===== config.mk =====
export PLATFORM = asap7
export DESIGN_NAME = sobel_ctrl
export DESIGN_NICKNAME = d
export VERILOG_FILES = /design/src/rtl/sobel_ctrl_pkg.sv /design/src/rtl/sobel_mask_delay.sv /design/src/rtl/sobel_ctrl.sv
export SDC_FILE = /design/constraint.sdc
export NUM_CORES = 1
export LEC_CHECK = 0
export BUFFER_PORTS_ARGS = -buffer_cell BUFx2_ASAP7_75t_R
export CAP_MARGIN = 20
export CORE_MARGIN = 1.2
export CORE_UTILIZATION = 52
export CORNER = WC
export CTS_BUF_LIST = BUFx4_ASAP7_75t_R
export CTS_CLUSTER_SIZE = 24
export DETAILED_ROUTE_END_ITERATION = 10
export GPL_TIMING_DRIVEN = 1
export PLACE_DENSITY_LB_ADDON = 0.05
export SETUP_SLACK_MARGIN = 15.0
export SLEW_MARGIN = 20
export SYNTH_ARGS = -nofsm -noshare
export SYNTH_HDL_FRONTEND = slang
export SYNTH_SLANG_ARGS = --single-unit

===== constraint.sdc =====
# times in ps, capacitances in fF
create_clock -name clk -period 420 [get_ports clk]
set_clock_uncertainty 10 [all_clocks]
set_input_delay 84 -clock clk [delete_from_list [all_inputs] [get_ports clk]]
set_output_delay 84 -clock clk [all_outputs]
set_load 0.5 [all_outputs]

===== src/rtl/sobel_ctrl_pkg.sv =====
// sobel_ctrl_pkg: FSM encoding, window constant and counter-width helper for the Sobel frame controller.
package sobel_ctrl_pkg;

    typedef enum logic [2:0] {
        S_IDLE       = 3'd0,
        S_WAIT_FRAME = 3'd1,
        S_FILL       = 3'd2,
        S_ACTIVE     = 3'd3,
        S_DONE       = 3'd4
    } state_t;

    // First row/column whose 3x3 window is complete
    localparam int WIN_FIRST = 2;

    function automatic int calc_cnt_w(input int w, input int h);
        return $clog2((w > h ? w : h) + 1);
    endfunction

endpackage


===== src/rtl/sobel_mask_delay.sv =====
// sobel_mask_delay: LAT-deep shift register that aligns the window mask with the Sobel result; resets to masked.
module sobel_mask_delay #(
    parameter int LAT = 3
) (
    input  logic clk,
    input  logic reset_n,
    input  logic din,
    output logic dout
);

    logic [LAT-1:0] sr;

    always_ff @(posedge clk) begin
        if (!reset_n) sr <= '1;
        else sr <= LAT'({sr, din});
    end

    assign dout = sr[LAT-1];

endmodule


===== src/rtl/sobel_ctrl.sv =====
// sobel_ctrl: frame FSM, row/column counters, window mask and per-frame threshold shadow for the Sobel stage.
module sobel_ctrl
    import sobel_ctrl_pkg::*;
#(
    parameter int DATA_WIDTH     = 8,
    parameter int IMG_WIDTH      = 640,
    parameter int IMG_HEIGHT     = 480,
    parameter int CNT_W          = 12,
    parameter int THRESH_DEFAULT = 50,
    parameter int PIPE_LAT       = 3
) (
    input  logic                  clk,
    input  logic                  reset_n,
    input  logic                  cfg_enable,
    input  logic [DATA_WIDTH+1:0] cfg_threshold,
    input  logic                  cfg_update,
    input  logic                  pix_valid,
    input  logic                  pix_hsync,
    input  logic                  pix_vsync,
    output logic                  sobel_en,
    output logic [DATA_WIDTH+1:0] thresh_active,
    output logic [CNT_W-1:0]      row_cnt,
    output logic [CNT_W-1:0]      col_cnt,
    output logic                  sobel_mask,
    output logic                  frame_start,
    output logic                  frame_done,
    output logic                  geom_err
);

    state_t                state;
    logic                  vs_q, hs_q, pend;
    logic [DATA_WIDTH+1:0] thr_pend;
    logic                  accept, run, vs_rise, vs_fall, hs_fall, raw_mask;

    assign accept   = pix_valid & pix_hsync & pix_vsync;
    assign run      = (state == S_FILL) || (state == S_ACTIVE);
    assign vs_rise  = pix_vsync & ~vs_q;
    assign vs_fall  = ~pix_vsync & vs_q;
    assign hs_fall  = ~pix_hsync & hs_q;
    assign raw_mask = ~(run & accept) | (row_cnt < CNT_W'(WIN_FIRST)) | (col_cnt < CNT_W'(WIN_FIRST));

    always_ff @(posedge clk) begin
        if (!reset_n) begin
            state         <= S_IDLE;
            vs_q          <= 1'b1;
            hs_q          <= 1'b0;
            pend          <= 1'b0;
            thr_pend      <= (DATA_WIDTH+2)'(THRESH_DEFAULT);
            thresh_active <= (DATA_WIDTH+2)'(THRESH_DEFAULT);
            sobel_en      <= 1'b0;
            row_cnt       <= '0;
            col_cnt       <= '0;
            frame_start   <= 1'b0;
            frame_done    <= 1'b0;
            geom_err      <= 1'b0;
        end else begin
            // vs_q resets high so a frame already in progress at reset release is not joined
            vs_q        <= pix_vsync;
            hs_q        <= pix_hsync;
            frame_start <= 1'b0;
            frame_done  <= 1'b0;
            if (cfg_update) begin
                thr_pend <= cfg_threshold;
                pend     <= 1'b1;
            end
            if (run) begin
                if (accept) col_cnt <= col_cnt + 1'b1;
                if (hs_fall) begin
                    col_cnt <= '0;
                    if (row_cnt != '1) row_cnt <= row_cnt + 1'b1;
                    if (col_cnt != CNT_W'(IMG_WIDTH)) geom_err <= 1'b1;
                end
                if (vs_fall && row_cnt != CNT_W'(IMG_HEIGHT)) geom_err <= 1'b1;
            end
            case (state)
                S_IDLE: if (cfg_enable) state <= S_WAIT_FRAME;
                S_WAIT_FRAME: begin
                    if (vs_rise) begin
                        state         <= S_FILL;
                        frame_start   <= 1'b1;
                        sobel_en      <= 1'b1;
                        row_cnt       <= '0;
                        col_cnt       <= '0;
                        geom_err      <= 1'b0;
                        thresh_active <= cfg_update ? cfg_threshold : pend ? thr_pend : thresh_active;
                        pend          <= 1'b0;
                    end
                end
                S_FILL, S_ACTIVE: begin
                    if (vs_fall) begin
                        state      <= S_DONE;
                        frame_done <= 1'b1;
                        sobel_en   <= 1'b0;
                    end else if (state == S_FILL && row_cnt >= CNT_W'(WIN_FIRST)) begin
                        state <= S_ACTIVE;
                    end
                end
                S_DONE: state <= cfg_enable ? S_WAIT_FRAME : S_IDLE;
                default: state <= S_IDLE;
            endcase
        end
    end

    sobel_mask_delay #(.LAT(PIPE_LAT)) u_delay (
        .clk     (clk),
        .reset_n (reset_n),
        .din     (raw_mask),
        .dout    (sobel_mask)
    );

endmodule


==> metrics.md, run 1 <==
| Metric | Value |
|---|---|
| Outcome | finished clean |
| Clk buf depth | 2 |
| Fmax | 2483 MHz |
| Post-route worst setup slack | 17.23 ps |
| Slew Viols, Final | 0 |
| Worst-Skew Late Latency | just under 90 ps |
| Yosys top cell by area | DFFHQNx1 |
| Critical path fanouts, max | 4 |
| CP bufs+invs | 1 |
| Via count | between 2,000 and 3,000 |
| Area occupied by multi-input gates | 18.60 um2 |
| Top delay family on crit path | simple AND/OR/NAND/NOR gates |
| Die width | 11.05 um |
| Row count | 31 |
| CTS buffer count | 9 |
| Number of I/O pins | 56 |
| R2R Path Start | state[2] |
| # setup viols final | 0 |
| FF-to-FF End | col_cnt[11] |
| M3 routed WL | 325 um |
| Worst path max stage delay | 97 ps |
| DRC viols | 0 |
| Pre-antenna DRT Iters | 4 |
| GR Util M3 | between 10% and 20% |
| R2R Setup Slk | 17 ps |
| Clk sinks | 57 |
| H-Tree Level Count | 3 |
| Routed wl M4 | 56 um |
| Mapped Nets | ~320 |
| Largest net degree at the start of global routing | 31 |
| Netlist cell types | 31 |
| Starting DRT DRC Count | a little under 90 |
| GRT overflow | 0 |
| Drt wl/cell | 1.572 um |
| Stages on worst setup path | 5 |
| Most common cell in the synthesized netlist | DFFHQNx1 |
| Routed vias/inst | 6.191 |
| Setup CP Type | register to register |
| Rel. slew slack | 44.96% |
| M2 Track Usage GR | between 15 and 20% |
| Max Cap Violations | 0 |
| Seq/Total Area, Yosys | 42.74% |
| Vias in the first global route | 2,640 |
| Root Driver | BUFx4 |
| CTS tree | built |
| CP endpoint kind | register |
| WHS | 14.60 ps |
| Global routing's busiest layer | M2 |
| Synth Cell Area | 38.89 um2 |
| Synth async-reset ratio | 0% |
| Dpl hpwl | about 530 um |
| Beginning of the critical path | state[2] |
| Synth top area share | 42.74% |
| M2 WL | 284 um |
| Hold Violations, Final | 0 |
| Design area | approximately 46 um2 |
| Lkg Pwr | 646.4 nW |
| Tcrit/Tclk final | 95.90% |
| Pwr/cell area | 5039 nW/um2 |
| Maximum vdd drop | approximately 0.0016 V |
| Worst hold path type | input port to register |
| Critical path destination | col_cnt[11] |
| Global routing usage on M4 | 2.843% |
| Gr usage total | 7.156% |
| PortBufs | 55 |
| Post-Syn Area per Cell | ~0.13 um2 |
| Total die area | roughly 120 um2 |
| Global-route wire length before repair | 1145 um |
| Primary FF master, synth | DFFHQNx1 |
| Register-to-Register Path Depth | 5 |
| Placed Area | about 45 um2 |
| Gpl congestion | 0.5163 |
| Seq. cell area | 16.62 um2 |
| Diodes inserted | 0 |
| Synth area leaders | DFFHQNx1 43%, AND2x2 6.1%, NAND2x1 5.8%, INVx1 5.2%, AND3x1 4.3% |
| Commonest cells in the netlist | 57 x DFFHQNx1, 46 x INVx1, 27 x AND2x2 |
| Core Footprint | 71.86 um2 |
| Setup TNS | 0 ps |
| Starting Density | 54.11% |
| Clock transition at the registers of the reported paths | 32 ps |
| Final Critical Period | 402.8 ps |
| Final core utilization | 64.70% |
| Area Growth Syn to Fin | 19.57% |
| DP Worst Slack | -13.12 ps |
| Crit path DAT | 460 ps |
| Yosys warnings | 1 |
| RSZ-0062 raised after global routing | true |
| Critical path cell sequence | INVx3, OR5x2, OR5x1, OAI21x1, AND3x2 |
| DIE HEIGHT | 11.05 um |
| Worst slew pin tran | 176.1 ps |
| Fillers | 432 |
| Slowest stage cell, crit path | OR5x1 |
| Post-synthesis cell count | 306 |
| Startpoint types | register |
| Layout cell share with drive strength beyond 1 | 43.72% |
| Drt total wl | 698 um |
| Final net count | just under 400 |
| Antenna Violating Nets Remaining | 0 |
| Seq cells post-synth | 57 |
| Critical Path RT | roughly 480 ps |
## where the power goes
group          internal, mW  switching [mW]  leakage [nW]
clock network        0.0359          0.0502          23.3
registers             0.129         0.00140           155
logic               0.00837         0.00889           468
total                 0.173          0.0605           646
## worst min-delay path, cell delays in order
cell and delay, ps:
BUFx2 24, OAI21x1 18, NAND2x1 10
## layout make-up
cell class | instances | area share, %
well taps | 62 | 3.888
flip-flops and latches | 57 | 35.75
clock inverters | 7 | 1.192
inverters | 48 | 4.610
repair buffers | 80 | 12.57
multi-input cells | 181 | 40.01
clock buffers | 9 | 1.976
## metal layers
layer / vias up / share of wire, %
M7: - / 0
M6: 0 / 0
M5: 0 / 4.4
M4: 36 / 8.0
M3: 116 / 47
M2: 1453 / 41
M1: 1144 / -
## registers in the layout, summed over array words and instances, names as in the netlist
name / count
thr_pend: 10
sobel_en: 1
pend: 1
u_delay.sr: 3
frame_done: 1
thresh_active: 10
vs_q: 1
row_cnt: 12
geom_err: 1
frame_start: 1
state: 3
col_cnt: 12
hs_q: 1
## logic make-up (layout without fill, tap and decap cells)
group,Yosys count,in the layout,share of synthesized area (%)
buffers and inverters,68,144,9.899
xor gates and xnor gates,8,8,3.412
DFF,57,57,42.74
AOI/OAI and AO/OA,43,43,12.45
and+or+nand+nor,130,130,31.50
## stage by stage
step	power (mW)	cells
2_1_floorplan	0.1487	306
3_3_place_gp	0.1529	428
3_5_place_dp	0.1530	428
4_1_cts	0.2355	444
5_1_grt	0.2408	444
6_report	0.2343	444
## how the worst min path moves through the flow
stage | startpoint | to | slack (ps) | depth (start not counted)
after CTS | cfg_threshold[4] | thr_pend[4] | 13 | 3
after global placement | u_delay.sr[0] | u_delay.sr[1] | 58 | 1
after floorplan | u_delay.sr[0] | u_delay.sr[1] | 57 | 1
final | cfg_threshold[4] | thr_pend[4] | 15 | 3
after global routing | cfg_threshold[1] | thr_pend[1] | 11 | 3
after detailed placement | u_delay.sr[0] | u_delay.sr[1] | 58 | 1
## layout by cell type, fill, tap and decap left out, types with 11 or more instances in the layout
cell type | Yosys | layout
AND2x2 | 27 | 27
DFFHQNx1 | 57 | 57
OAI21x1 | 11 | 11
INVx1 | 46 | 46
AND3x1 | 19 | 19
NAND2x1 | 26 | 26
OR2x2 | 11 | 11
OR4x1 | 11 | 11
BUFx2 | 15 | 79
## what timing repair did
item,in CTS,in global routing
setup buffers,0,0
endpoints found under the hold margin,0,0
setup endpoints to repair,0,8
resized for setup,0,1
hold buffers,0,0
No activity file was read; power rests on OpenSTA's default activity.
==> run 2, diff against run 1 <==
- CORE_UTILIZATION: 52 -> 53
- SYNTH_HIERARCHICAL: not set -> 1
- SYNTH_MINIMUM_KEEP_SIZE: not set -> 0
==> run 2 against run 1 <==
  * Sequential power is essentially flat
  * Count of clock-buffer cells in the layout increased by 1
  * Wire length rose by 11%
  * Critical endpoint is now col_cnt[10]
  * Largest power group unchanged
  * Highest routed layer unchanged
==> metrics.md, run 2 <==
| Metric | Value |
|---|---|
| Number of I/O pins | 56 (unchanged) |
| # setup viols final | 0 (unchanged) |
| Global-route wire length before repair | 1275 um (was 1145 um) |
| Worst slew pin tran | 107.0 ps (was 176.1 ps) |
| DIE HEIGHT | 11.34 um (was 11.05 um) |
| Final core utilization | 64.39% (was 64.70%) |
| Setup bufs post-CTS | 0 (unchanged) |
| Yosys warnings | 33 (was 1) |
| Pwr/cell area | 5001 nW/um2 (was 5039 nW/um2) |
| Slowest stage cell, crit path | DFFHQNx1 (was OR5x1) |
| Vias in the first global route | 2,909 (was 2,640) |
| Seq/Total Area, Yosys | 39.24% (was 42.74%) |
| WHS | 24.95 ps (was 14.60 ps) |
| Slew Viols, Final | 0 (unchanged) |
| Row count | 32 (was 31) |
| H-Tree Level Count | 3 (unchanged) |
| Total die area | 128.6 um2 (was 122.0 um2) |
| Critical path cell sequence | INVx2, OR5x1, BUFx2, OR3x1, OA211x2 (was INVx3, OR5x2, OR5x1, OAI21x1, AND3x2) |
| Most frequent cells in the layout | 84 x BUFx2, 57 x DFFHQNx1, 45 x INVx1 (was 79 x BUFx2, 57 x DFFHQNx1, 46 x INVx1) |
| Post-CTS sizing | 0 (unchanged) |
| Top delay family on crit path | simple AND/OR/NAND/NOR gates (unchanged) |
| Maximum vdd drop | 0.001406 V (was 0.001584 V) |
| Max Used Layer | M5 (unchanged) |
| DRC viols | 0 (unchanged) |
| Clock transition at the registers of the reported paths | 30 ps (was 32 ps) |
| Diodes inserted | 0 (unchanged) |
| Final net count | 419 (was 394) |
| Layout cell share with drive strength beyond 1 | 44.33% (was 43.72%) |
| Synth top area share | 39.24% (was 42.74%) |
| Commonest cells in the netlist | 57 x DFFHQNx1, 46 x INVx1, 24 x BUFx2 (was 57 x DFFHQNx1, 46 x INVx1, 27 x AND2x2) |
| Clk buf depth | 2 (unchanged) |
| Worst hold path type | input port to register (unchanged) |
| Primary FF master, synth | DFFHQNx1 (unchanged) |
| Fmax | 2541 MHz (was 2483 MHz) |
| CTS tree | built (unchanged) |
| CP endpoint kind | register (unchanged) |
| Gr usage total | 7.788% (was 7.156%) |
| Post-synthesis cell count | 337 (was 306) |
| Design area | 49.27 um2 (was 46.50 um2) |
| M2 WL | 311 um (was 284 um) |
| Lkg Pwr | 659.5 nW (was 646.4 nW) |
| Critical path fanouts, max | 9 (was 4) |
| Core Footprint | 76.52 um2 (was 71.86 um2) |
| Hold Violations, Final | 0 (unchanged) |
| Outcome | finished clean (unchanged) |
| Largest net degree at the start of global routing | 16 (was 31) |
| Hold buffers post-CTS | 0 (unchanged) |
| Mapped Nets | 354 (was 323) |
| Crit path DAT | 467 ps (was 460 ps) |
| Netlist cell types | 30 (was 31) |
| Startpoint types | register (unchanged) |
| Fillers | 430 (was 432) |
| M3 routed WL | 358 um (was 325 um) |
| Drt wl/cell | 1.655 um (was 1.572 um) |
| Placed Area | 47.85 um2 (was 45.01 um2) |
| Antenna Violating Nets Remaining | 0 (unchanged) |
| RSZ-0062 raised after global routing | false (was true) |
| Commonest non-fill, non-tap cell in the layout | BUFx2 (unchanged) |
| Root Driver | BUFx4 (unchanged) |
| Die width | 11.34 um (was 11.05 um) |
| Final Critical Period | 393.5 ps (was 402.8 ps) |
| Most common cell in the synthesized netlist | DFFHQNx1 (unchanged) |
| Setup CP Type | register to register (unchanged) |
| Synth Cell Area | 42.36 um2 (was 38.89 um2) |
| Via count | 3,072 (was 2,749) |
| Routed vias/inst | 6.536 (was 6.191) |
| Rel. slew slack | 66.55% (was 44.96%) |
| Post-Syn Area per Cell | 0.1257 um2 (was 0.1271 um2) |
| Routed wl M4 | 69 um (was 56 um) |
| Clk sinks | 57 (unchanged) |
| GRT overflow | 0 (unchanged) |
| Biggest regs | col_cnt: 12 flops, row_cnt: 12 flops (unchanged) |
| Yosys top cell by area | DFFHQNx1 (unchanged) |
| Dpl hpwl | 608.6 um (was 532.5 um) |
| Worst path max stage delay | 106 ps (was 97 ps) |
| CP bufs+invs | 2 (was 1) |
| Pre-antenna DRT Iters | 3 (was 4) |
| Seq cells post-synth | 57 (unchanged) |
| Starting Density | 55.35% (was 54.11%) |
| Drt total wl | 778 um (was 698 um) |
| Gpl congestion | 0.5622 (was 0.5163) |
| Max Cap Violations | 0 (unchanged) |
| PortBufs | 55 (unchanged) |
| Synth async-reset ratio | 0% (unchanged) |
| Area Growth Syn to Fin | 16.32% (was 19.57%) |
| Tcrit/Tclk final | 93.69% (was 95.90%) |
| Starting DRT DRC Count | 77 (was 89) |
| Synth area leaders | DFFHQNx1 39%, OA211x2 5.0%, INVx1 4.8%, AND3x1 4.3%, OR3x1 4.3% (was DFFHQNx1 43%, AND2x2 6.1%, NAND2x1 5.8%, INVx1 5.2%, AND3x1 4.3%) |
| CTS buffer count | 9 (unchanged) |
| Critical Path RT | 493 ps (was 478 ps) |
| Worst-Skew Late Latency | 89 ps (was 88 ps) |
-- run 2: cell count changes after synthesis, moves of 4 or more --
| cell | previous run | this run |
|---|---|---|
| OA21x2 | 10 | 17 |
| AND2x2 | 27 | 17 |
| BUFx2 | 15 | 24 |
| XNOR2x2 | 5 | 0 |
| OAI21x1 | 11 | 7 |
| OR4x1 | 11 | 7 |
| NOR2x1 | 4 | 9 |
| OA211x2 | 10 | 18 |
| NAND2x1 | 26 | 19 |
| AO21x1 | 4 | 16 |
| OR3x1 | 10 | 21 |
-- run 2: logic make-up after synthesis --
group,after synthesis,share of synthesized area [%]
AND/OR/NAND/NOR,133,30.05
buffers and inverters,77,10.88
flip-flops,57,39.24
AO/OA/AOI/OAI,70,19.83
-- run 2: worst register-to-register path, delay by kind of cell (launching register included) --
kind / cells / stage delay [ps]
compound gates: 1 / 52
simple gates: 2 / 129
flops: 1 / 106
buf+inv: 2 / 92
-- run 2: power breakdown --
group	total, mW	internal [mW]	switching (mW)
Clock	0.0853	0.0374	0.0478
Combinational	0.0284	0.0143	0.0137
Sequential	0.133	0.131	0.00181
-- run 2: cell type report --
type	instances	area (um2)	share of cell area (%)
clock buffer	10	1.021	2.072
clock inverter	5	0.3937	0.7991
inverter	46	2.027	4.114
multi-input combinational	203	21.13	42.88
sequential	57	16.62	33.74
tap	64	1.866	3.788
timing repair buffer	85	6.211	12.61
-- run 2: layer usage --
metal	up-vias	global-route usage [%]
M1	1275	-
M2	1620	16.96
M3	134	14.59
M4	43	3.257
M5	0	3.439
M6	0	0
M7	-	0
-- run 2: worst paths after layout --
check             depth (start not counted)  slack [ps]     startpoint             to
setup / recovery                          5          27       state[2]    col_cnt[10]
hold / removal                            2          25      pix_hsync           hs_q
setup reg to reg                          5          27       state[2]    col_cnt[10]
hold reg to reg                           1          61  u_delay/sr[1]  u_delay/sr[2]
-- run 2: metrics by stage --
| step | setup TNS [ps] | power (mW) | instances | worst slack, ps |
|---|---|---|---|---|
| floorplan | -51.32 | 0.1598 | 337 | -25.66 |
| global placement | 0 | 0.1658 | 455 | 26.89 |
| detailed placement | 0 | 0.1659 | 455 | 25.01 |
| CTS | 0 | 0.2475 | 470 | 28.12 |
| global route | 0 | 0.2536 | 470 | 15.25 |
| finish | 0 | 0.2464 | 470 | 26.50 |
